`src/rtl/drive_pkg.sv`:
```
// Shared types, constants and the gauge target helper for the drive controller.
package drive_pkg;

  typedef enum logic [1:0] {
    NEUTRAL = 2'd0,
    DRIVE   = 2'd1,
    SHIFT   = 2'd2
  } drive_state_t;

  localparam int LEVEL_MAX = 8;
  localparam int SHIFT_MS  = 200;
  localparam int COAST_MS  = 500;
  localparam int SERVO_MIN = 5;
  localparam int SERVO_MAX = 25;
  localparam int DUTY_STEP = 32;

  localparam logic [2:0] GEAR_NEUTRAL = 3'd0;

  // Gauge high-count for a given level and committed gear: base count plus half
  // the level*gear product, clipped at the gauge ceiling. Neutral (gear 0)
  // collapses the product to zero, so the needle rests at the base count.
  function automatic logic [4:0] gauge_target(input logic [3:0] level,
                                              input logic [2:0] gear);
    logic [6:0] v;
    logic [5:0] t;
    v = 7'(level) * 7'(gear);
    t = 6'(SERVO_MIN) + 6'(v >> 1);
    if (t > 6'(SERVO_MAX)) t = 6'(SERVO_MAX);
    return t[4:0];
  endfunction

endpackage

```
`src/rtl/drive_ctrl_gauge_ramp.sv`:
```
// Rate-limited servo gauge: one count per servo frame toward the target.
module gauge_ramp
  import drive_pkg::*;
(
  input  logic       clk,
  input  logic       rst_n,
  input  logic       frame_tick,
  input  logic [4:0] target,
  output logic [4:0] servo_high
);

  // Step the high-count by one toward the target at each frame start, hold when equal.
  always_ff @(posedge clk or negedge rst_n) begin
    if (!rst_n) begin
      servo_high <= 5'(SERVO_MIN);
    end else if (frame_tick) begin
      if (servo_high < target)      servo_high <= servo_high + 5'd1;
      else if (servo_high > target) servo_high <= servo_high - 5'd1;
    end
  end

endmodule

```
`src/rtl/drive_ctrl.sv`:
```
// Speed level, gear and timed gear-shift sequencing for the car simulator top.
module drive_ctrl
  import drive_pkg::*;
(
  input  logic       clk_100mhz,
  input  logic       rst_n,
  input  logic       tick_1khz,
  input  logic       frame_tick,
  input  logic       accel_pulse,
  input  logic       decel_pulse,
  input  logic [2:0] gear_sw,
  output logic [7:0] dc_duty,
  output logic [4:0] servo_high,
  output logic [2:0] gear_cur,
  output logic [3:0] speed_level,
  output logic       shifting
);

  drive_state_t state;
  logic [2:0]   gear_sync1;
  logic [2:0]   gear_sync2;
  logic [2:0]   gear_req;
  logic [2:0]   shift_gear;
  logic [7:0]   shift_cnt;
  logic [8:0]   coast_cnt;
  logic         coast_dec;
  logic         level_inc;
  logic         level_dec;
  logic [8:0]   duty_raw;
  logic [7:0]   duty_next;
  logic [4:0]   target;

  // Two-flop synchronizer for the raw gear switch.
  always_ff @(posedge clk_100mhz or negedge rst_n) begin
    if (!rst_n) begin
      gear_sync1 <= 3'd0;
      gear_sync2 <= 3'd0;
    end else begin
      gear_sync1 <= gear_sw;
      gear_sync2 <= gear_sync1;
    end
  end

  // Positions outside 1..5 on the switch all mean neutral.
  always_comb begin
    gear_req = gear_sync2;
    if (gear_sync2 == 3'd0 || gear_sync2 > 3'd5) gear_req = GEAR_NEUTRAL;
  end

  // Shift sequencer: any request differing from the committed gear starts a timed
  // shift; a new request mid-shift restarts the timer; commit on the last tick.
  always_ff @(posedge clk_100mhz or negedge rst_n) begin
    if (!rst_n) begin
      state      <= NEUTRAL;
      shifting   <= 1'b0;
      shift_cnt  <= 8'd0;
      shift_gear <= GEAR_NEUTRAL;
      gear_cur   <= GEAR_NEUTRAL;
    end else begin
      case (state)
        NEUTRAL, DRIVE: begin
          if (gear_req != gear_cur) begin
            state      <= SHIFT;
            shifting   <= 1'b1;
            shift_cnt  <= 8'd0;
            shift_gear <= gear_req;
          end
        end
        SHIFT: begin
          if (gear_req != shift_gear) begin
            shift_gear <= gear_req;
            shift_cnt  <= 8'd0;
          end else if (tick_1khz) begin
            if (shift_cnt == 8'(SHIFT_MS - 1)) begin
              gear_cur  <= gear_req;
              shifting  <= 1'b0;
              shift_cnt <= 8'd0;
              state     <= (gear_req != GEAR_NEUTRAL) ? DRIVE : NEUTRAL;
            end else begin
              shift_cnt <= shift_cnt + 8'd1;
            end
          end
        end
        default: begin
          state    <= NEUTRAL;
          shifting <= 1'b0;
        end
      endcase
    end
  end

  // Coasting decay fires on the last tick of each coast period while in neutral.
  always_comb begin
    coast_dec = (state == NEUTRAL) && tick_1khz && (coast_cnt == 9'(COAST_MS - 1));
    level_inc = accel_pulse && !decel_pulse && (state == DRIVE);
    level_dec = (decel_pulse && !accel_pulse) || coast_dec;
  end

  // Coast timer runs only in neutral and is cleared everywhere else.
  always_ff @(posedge clk_100mhz or negedge rst_n) begin
    if (!rst_n) begin
      coast_cnt <= 9'd0;
    end else if (state != NEUTRAL) begin
      coast_cnt <= 9'd0;
    end else if (tick_1khz) begin
      coast_cnt <= coast_dec ? 9'd0 : coast_cnt + 9'd1;
    end
  end

  // Speed level with saturation at both ends; simultaneous up/down cancels.
  always_ff @(posedge clk_100mhz or negedge rst_n) begin
    if (!rst_n) begin
      speed_level <= 4'd0;
    end else if (level_inc && !level_dec) begin
      if (speed_level != 4'(LEVEL_MAX)) speed_level <= speed_level + 4'd1;
    end else if (level_dec && !level_inc) begin
      if (speed_level != 4'd0) speed_level <= speed_level - 4'd1;
    end
  end

  // Motor duty is the scaled level clipped to 8 bits, only while driving.
  always_comb begin
    duty_raw  = 9'(speed_level) * 9'(DUTY_STEP);
    duty_next = (duty_raw > 9'd255) ? 8'hFF : duty_raw[7:0];
  end

  // Register the duty word so it trails the level by one cycle.
  always_ff @(posedge clk_100mhz or negedge rst_n) begin
    if (!rst_n)              dc_duty <= 8'd0;
    else if (state == DRIVE) dc_duty <= duty_next;
    else                     dc_duty <= 8'd0;
  end

  // During a shift gear_cur still holds the old gear, so the gauge target does too.
  assign target = gauge_target(speed_level, gear_cur);

  gauge_ramp u_gauge_ramp (
    .clk        (clk_100mhz),
    .rst_n      (rst_n),
    .frame_tick (frame_tick),
    .target     (target),
    .servo_high (servo_high)
  );

endmodule

```
`config.mk`:
```
export PLATFORM = asap7
export DESIGN_NAME = drive_ctrl
export DESIGN_NICKNAME = d
export VERILOG_FILES = /design/src/rtl/drive_pkg.sv /design/src/rtl/drive_ctrl_gauge_ramp.sv /design/src/rtl/drive_ctrl.sv
export SDC_FILE = /design/constraint.sdc
export NUM_CORES = 1
export LEC_CHECK = 0
export BUFFER_PORTS_ARGS = -buffer_cell BUFx2_ASAP7_75t_R
export CORE_MARGIN = 1
export CORE_UTILIZATION = 55
export CORNER = TC
export DETAILED_ROUTE_END_ITERATION = 7
export HOLD_SLACK_MARGIN = 2.0
export PLACE_DENSITY = 0.85
export SLEW_MARGIN = 5
export SYNTH_ARGS = -nofsm -noshare
export SYNTH_HDL_FRONTEND = slang
export SYNTH_HIERARCHICAL = 1
export SYNTH_MINIMUM_KEEP_SIZE = 0
export SYNTH_SLANG_ARGS = --single-unit
```
`constraint.sdc`:
```
# times in ps, capacitances in fF
create_clock -name clk_100mhz -period 678 [get_ports clk_100mhz]
set_input_delay 169.5 -clock clk_100mhz [delete_from_list [all_inputs] [get_ports clk_100mhz]]
set_output_delay 169.5 -clock clk_100mhz [all_outputs]
set_load 1 [all_outputs]
```
==> results.json, run 1 <==
{
  "maxCapViolations": 0,
  "grt_pass1_wl_um": 1240,
  "yosys.cell_types.count": 37,
  "placed_cells": 447,
  "critPathSlowestCell": "DFFASRHQNx1",
  "hold_viol": 0,
  "min_period_ps": 648,
  "synth_comb_area_leader": "simple AND/OR/NAND/NOR gates",
  "mostFrequentLayoutCells": "DFFASRHQNx1, TIEHIx1, INVx1, BUFx2, OAI21x1",
  "viasPerCell": 6.54,
  "final.fill_count": 419,
  "cts_tree": "done",
  "slowest_delay_ps": 88,
  "grt_start_max_net_pins": 45,
  "track_usage_pct": 7.56,
  "fin_crit_sh_pct": 95.6,
  "synth-xor-area-share_pct": 9.81,
  "drt_iter0_drc": 78,
  "drt_wl_total_um": 733,
  "ios": 30,
  "slew_headroom_pct": 37.4,
  "cts.sinks": 44,
  "diodes": 0,
  "cts_root_buf": "BUFx2",
  "yosys_warnings": 33,
  "cellPowerDensity_nw_per_um2": 5950,
  "path_common_cell": "FAx1",
  "grt_pass1_vias": 2848,
  "rows": 33,
  "leakagePower_nw": 36.7,
  "drt_first_pass_iters": 4,
  "cp.arrival_ps": 690,
  "ir_drop_mv": 1.85,
  "portBuffers": 29,
  "grt-ovfl-total": 0,
  "synth_area_um2": 45.1,
  "layoutNonFillerInstCount": 456,
  "initial_core_util_pct": 56.1,
  "synthCells": 324,
  "gp_congestion": 0.521,
  "synth_fa_ha_area_share_pct": 3.59,
  "ys.flop_type": "DFFASRHQNx1",
  "insertion_delay_ps": 57,
  "p_total_mw": 0.299,
  "critical-path-top-delay-family": "adder cells",
  "drive_gt1_share_pct": 32.6,
  "dieArea_um2": 122,
  "path_buf_inv": 2,
  "ctsHoldBuffers": 0,
  "crit_fanout": 5,
  "synth.ff_latch_count": 44,
  "rsz0062_at_grt": "no",
  "clkSlewWorstSetupHoldPaths_ps": 43,
  "dp_hpwl_um": 563,
  "ys_seq_area_share_pct": 37.0,
  "die_w_um": 11.1,
  "fin_nets": 404,
  "drt-wirelength-per-cell_um": 1.61,
  "syn2layout_area_growth_pct": 11.7,
  "chipHeight_um": 11.1,
  "cts_buffer_depth": 2,
  "cts-htree-levels": 2,
  "async_flop_share_pct": 100,
  "fmax_mhz": 1540,
  "cts-buffers-inserted": 5,
  "finalSetupViolCount": 0,
  "drv_slew": 0,
  "hold_path.class": "register to register",
  "startpoint_type": "register",
  "synth-simple-area-share_pct": 21.6,
  "synth-compound-area-share_pct": 19.4,
  "synth.avg_cell_area_um2": 0.139,
  "finalClockSkew_ps": 6.29,
  "finalSetupTns_ps": 0,
  "drc": 0,
  "core-area_um2": 80.4,
  "ant_nets": 0,
  "endpoint_kind": "register",
  "post_cts_resized": 0,
  "status": "finished, final reports clean",
  "worstPathCellList": "NOR2x1 -> FAx1 -> INVx1 -> FAx1 -> BUFx3 -> AO21x1 -> OA211x2 -> OA21x2 -> AND2x2 -> OR3x1 -> OAI21x1 -> FAx1 -> FAx1 -> XOR2x1 -> AND2x2 -> XNOR2x2",
  "vias": 2982,
  "path_class": "register to register",
  "worstMarginPinSlew_ps": 200,
  "cp.required_ps": 720,
  "cts_setup_buffers": 0
}
## through the flow
step           hold WS [ps]  cell area (um2)  utilization [%]  setup slack [ps]
2_1_floorplan          46.6             46.9                -              43.2
3_3_place_gp           46.6             49.5             61.6              45.9
3_5_place_dp           47.5             49.5             61.6              25.0
4_1_cts                44.9             50.2             62.5              17.6
5_1_grt                47.0             50.3             62.6              8.46
6_report               45.0             50.3             62.6              29.6
## power by group
part | total [mW] | internal (mW) | leakage [nW] | switching [mW]
Combinational | 0.152 | 0.0738 | 28.9 | 0.0784
Sequential | 0.106 | 0.0785 | 6.98 | 0.0272
Clock | 0.0413 | 0.0151 | 0.827 | 0.0263
Total | 0.299 | 0.167 | 36.7 | 0.132
## final timing paths
check	start	endpoint	slack, ps	cells past startpoint
max	speed_level[3]$_DFFE_PN0P_	u_gauge_ramp/servo_high[3]$_DFFE_PN0P_	30	16
min	gear_sync1[0]$_DFF_PN0_	gear_sync2[0]$_DFF_PN0_	45	1
max reg2reg	speed_level[3]$_DFFE_PN0P_	u_gauge_ramp/servo_high[3]$_DFFE_PN0P_	30	16
min reg2reg	gear_sync1[0]$_DFF_PN0_	gear_sync2[0]$_DFF_PN0_	45	1
max in group asynchronous	rst_n	u_gauge_ramp/servo_high[2]$_DFFE_PN1P_	447	1
min in group asynchronous	rst_n	speed_level[1]$_DFFE_PN0P_	146	1
## cells in the mapped netlist, types with 2 or more instances
cell         instances  area (um2)
AND2x2              15        1.31
AND3x1              16        1.40
AND4x1               7       0.714
AO21x1              14        1.22
AOI211x1             3       0.525
AOI21x1              6       0.700
BUFx2                7       0.510
BUFx3                7       0.612
BUFx6f               5       0.729
DFFASRHQNx1         44        16.7
FAx1                 6        1.22
INVx1               34        1.49
INVx2                5       0.292
MAJx2                3       0.394
NAND2x1             14        1.22
NOR2x1              18        1.57
NOR2x2               2       0.292
OA211x2             12        1.40
OA21x2              14        1.43
OAI21x1             24        2.80
OR2x2                6       0.525
OR3x1               17        1.49
OR4x1                5       0.510
OR5x1                3       0.350
TIEHIx1              2      0.0875
XNOR2x1              4       0.700
XNOR2x2             14        2.25
XOR2x1               2       0.350
XOR2x2               7        1.12
## metal layers
| layer | up-vias | wire [um] | track usage [%] |
|---|---|---|---|
| M1 | 1142 | - | - |
| M2 | 1689 | 264 | 16.0 |
| M3 | 123 | 395 | 16.5 |
| M4 | 28 | 49 | 1.97 |
| M5 | 0 | 22 | 2.29 |
| M6 | 0 | 0 | 0 |
| M7 | - | 0 | 0 |
## area by class of cell
class	count	area [um2]	area share (%)
inverter	40	1.85	3.68
clock buffer	6	0.569	1.13
tie	44	1.92	3.83
sequential	44	16.7	33.2
tap	66	1.92	3.83
clock inverter	2	0.160	0.319
timing repair buffer	36	2.73	5.42
multi-input combinational	218	24.5	48.6
## cell families (layout without fill, tap and decap cells)
logic type / Yosys count / in the layout
fa+ha+maj: 9 / 9
xor+xnor: 27 / 27
compound gates: 77 / 77
flops: 44 / 44
simple gates: 105 / 105
buf+inv: 60 / 84
other cells: 2 / 44
## state kept, by name (all words and copies together) (netlist names), 3 cells and up
| name | cells |
|---|---|
| speed_level | 4 |
| gear_sync1 | 3 |
| gear_sync2 | 3 |
| dc_duty | 4 |
| coast_cnt | 9 |
| shift_cnt | 8 |
| shift_gear | 3 |
| u_gauge_ramp/servo_high | 5 |
| gear_cur | 3 |
## worst register-to-register path, stage by stage (launching register included)
cell         delay (ps)
DFFASRHQNx1          88
NOR2x1               28
FAx1                 72
INVx1                23
FAx1                 55
BUFx3                29
AO21x1               21
OA211x2              39
OA21x2               29
AND2x2               21
OR3x1                35
OAI21x1              35
FAx1                 44
FAx1                 42
XOR2x1               29
AND2x2               23
XNOR2x2              22
Power figures use the tool's default switching activity.
==> inputs of run 2 (changes only) <==
==> constraint.sdc (replaced) <==
# times in ps, capacitances in fF
create_clock -name clk_100mhz -period 651 [get_ports clk_100mhz]
set_input_delay 162.75 -clock clk_100mhz [delete_from_list [all_inputs] [get_ports clk_100mhz]]
set_output_delay 162.75 -clock clk_100mhz [all_outputs]
set_load 5 [all_outputs]
==> results.json, run 2 (synthesis results as in run 1) <==
{
  "worstMarginPinSlew_ps": 217,
  "switchingPower_mw": 0.153,
  "grt_start_max_net_pins": 45,
  "core-area_um2": 80.4,
  "diodes": 0,
  "dp_hpwl_um": 571,
  "fin_nets": 405,
  "netSwitchingFraction_pct": 46.1,
  "cts-buffers-inserted": 5,
  "rsz0062_at_grt": "no",
  "fin_crit_sh_pct": 94.7,
  "drive_gt1_share_pct": 32.7,
  "portBuffers": 29,
  "chipHeight_um": 11.1,
  "track_usage_pct": 7.53,
  "endpoint_kind": "register",
  "drt_first_pass_iters": 3,
  "path_class": "register to register",
  "finalSetupViolCount": 0,
  "grt-ovfl-total": 0,
  "cts.sinks": 44,
  "cts_tree": "done",
  "drt_wl_total_um": 725,
  "fin_util_pct": 62.8,
  "startpoint_type": "register",
  "dr_wl_m3_um": 399,
  "hold_path.class": "register to register",
  "ctsHoldBuffers": 0,
  "grt_pass1_wl_um": 1230,
  "hold_viol": 0,
  "clkSlewWorstSetupHoldPaths_ps": 40,
  "drt_iter0_drc": 84,
  "fmax_mhz": 1620,
  "largest_reg_flops": 9,
  "wl_m2_um": 239,
  "grt_pass1_vias": 2801,
  "ir_drop_mv": 1.70,
  "crit_fanout": 5,
  "rows": 33,
  "vias": 3005,
  "drt-wirelength-per-cell_um": 1.59,
  "ant_nets": 0,
  "finalSetupTns_ps": 0,
  "dieArea_um2": 122,
  "cp.arrival_ps": 654,
  "leakagePower_nw": 36.8,
  "wl_m4_um": 65,
  "drv_slew": 0,
  "syn2layout_area_growth_pct": 12.0,
  "viasPerCell": 6.58,
  "placed_cells": 448,
  "cts_buffer_depth": 2,
  "min_period_ps": 616,
  "finalClockSkew_ps": 6.37,
  "insertion_delay_ps": 55,
  "cp.required_ps": 689,
  "cellPowerDensity_nw_per_um2": 6580,
  "cts_root_buf": "BUFx2",
  "pwr-share-comb_pct": 54.1,
  "gp_congestion": 0.544,
  "drc": 0,
  "internal-power_mw": 0.179,
  "die_w_um": 11.1,
  "mostFrequentLayoutCells": "DFFASRHQNx1, TIEHIx1, INVx1, BUFx2, OAI21x1",
  "status": "finished, final reports clean",
  "largest-register": "coast_cnt",
  "largestRegisters": "coast_cnt (9), shift_cnt (8), u_gauge_ramp/servo_high (5)",
  "slew_headroom_pct": 32.2,
  "whs_ps": 43.3,
  "power_frac_seq_pct": 32.7,
  "clkPwrFrac_pct": 13.2,
  "layoutNonFillerInstCount": 457,
  "cts-htree-levels": 2,
  "maxCapViolations": 0,
  "ios": 30,
  "initial_core_util_pct": 56.1
}
run 2: repair_timing:
item | CTS | global route
setup buffers | 0 | 1
endpoints found under the setup margin | 0 | 1
gates resized for setup | 0 | 0
run 2: path summary, 6_finish.rpt:
| check | startpoint | end | slack, ps | cells past startpoint |
|---|---|---|---|---|
| max | gear_cur[2]$_DFFE_PN0P_ | u_gauge_ramp/servo_high[3]$_DFFE_PN0P_ | 35 | 16 |
| min | gear_sync1[0]$_DFF_PN0_ | gear_sync2[0]$_DFF_PN0_ | 43 | 1 |
| max reg2reg | gear_cur[2]$_DFFE_PN0P_ | u_gauge_ramp/servo_high[3]$_DFFE_PN0P_ | 35 | 16 |
| min reg2reg | gear_sync1[0]$_DFF_PN0_ | gear_sync2[0]$_DFF_PN0_ | 43 | 1 |
| max in group asynchronous | rst_n | u_gauge_ramp/servo_high[2]$_DFFE_PN1P_ | 426 | 1 |
| min in group asynchronous | rst_n | speed_level[0]$_DFFE_PN0P_ | 134 | 1 |
run 2: critical path, cell delays in order (launching register included):
cell,delay [ps]
DFFASRHQNx1,70
NOR2x1,22
FAx1,67
INVx1,23
FAx1,23
XNOR2x2,34
XNOR2x2,40
OA211x2,44
OA21x2,30
AND2x2,21
OR3x1,34
OAI21x1,34
FAx1,43
FAx1,41
XOR2x1,29
AND2x2,23
XNOR2x2,22
run 2: final cells by class:
class / instances / area [um2]
multi-input combinational: 218 / 24.5
sequential: 44 / 16.7
clock inverter: 1 / 0.0729
tie: 44 / 1.92
clock buffer: 7 / 0.714
tap: 66 / 1.92
timing repair buffer: 37 / 2.81
inverter: 40 / 1.85
fill: 422 / 29.9
run 2: routing by layer:
layer	track usage, %	share of wire [%]	up-vias
M4	1.64	9.0	28
M6	0	0	0
M2	15.9	33	1652
M3	16.8	55	180
M1	-	-	1145
M5	2.15	2.9	0
M7	0	0	-
run 2: power by group through the flow:
stage / Sequential [mW] / Clock [mW] / Combinational [mW]
global placement: 0.110 / 0 / 0.177
detailed placement: 0.111 / 0 / 0.179
floorplan: 0.105 / 0 / 0.160
CTS: 0.108 / 0.0450 / 0.180
finish: 0.108 / 0.0439 / 0.179
global route: 0.110 / 0.0470 / 0.187
run 2: through the flow:
| step | instance area [um2] | setup slack [ps] | total power [mW] |
|---|---|---|---|
| 6_report | 50.4 | 34.6 | 0.332 |
| 3_3_place_gp | 49.6 | 42.6 | 0.286 |
| 2_1_floorplan | 46.9 | 14.9 | 0.265 |
| 4_1_cts | 50.4 | 17.4 | 0.333 |
| 3_5_place_dp | 49.6 | 25.9 | 0.290 |
| 5_1_grt | 50.4 | 15.1 | 0.344 |
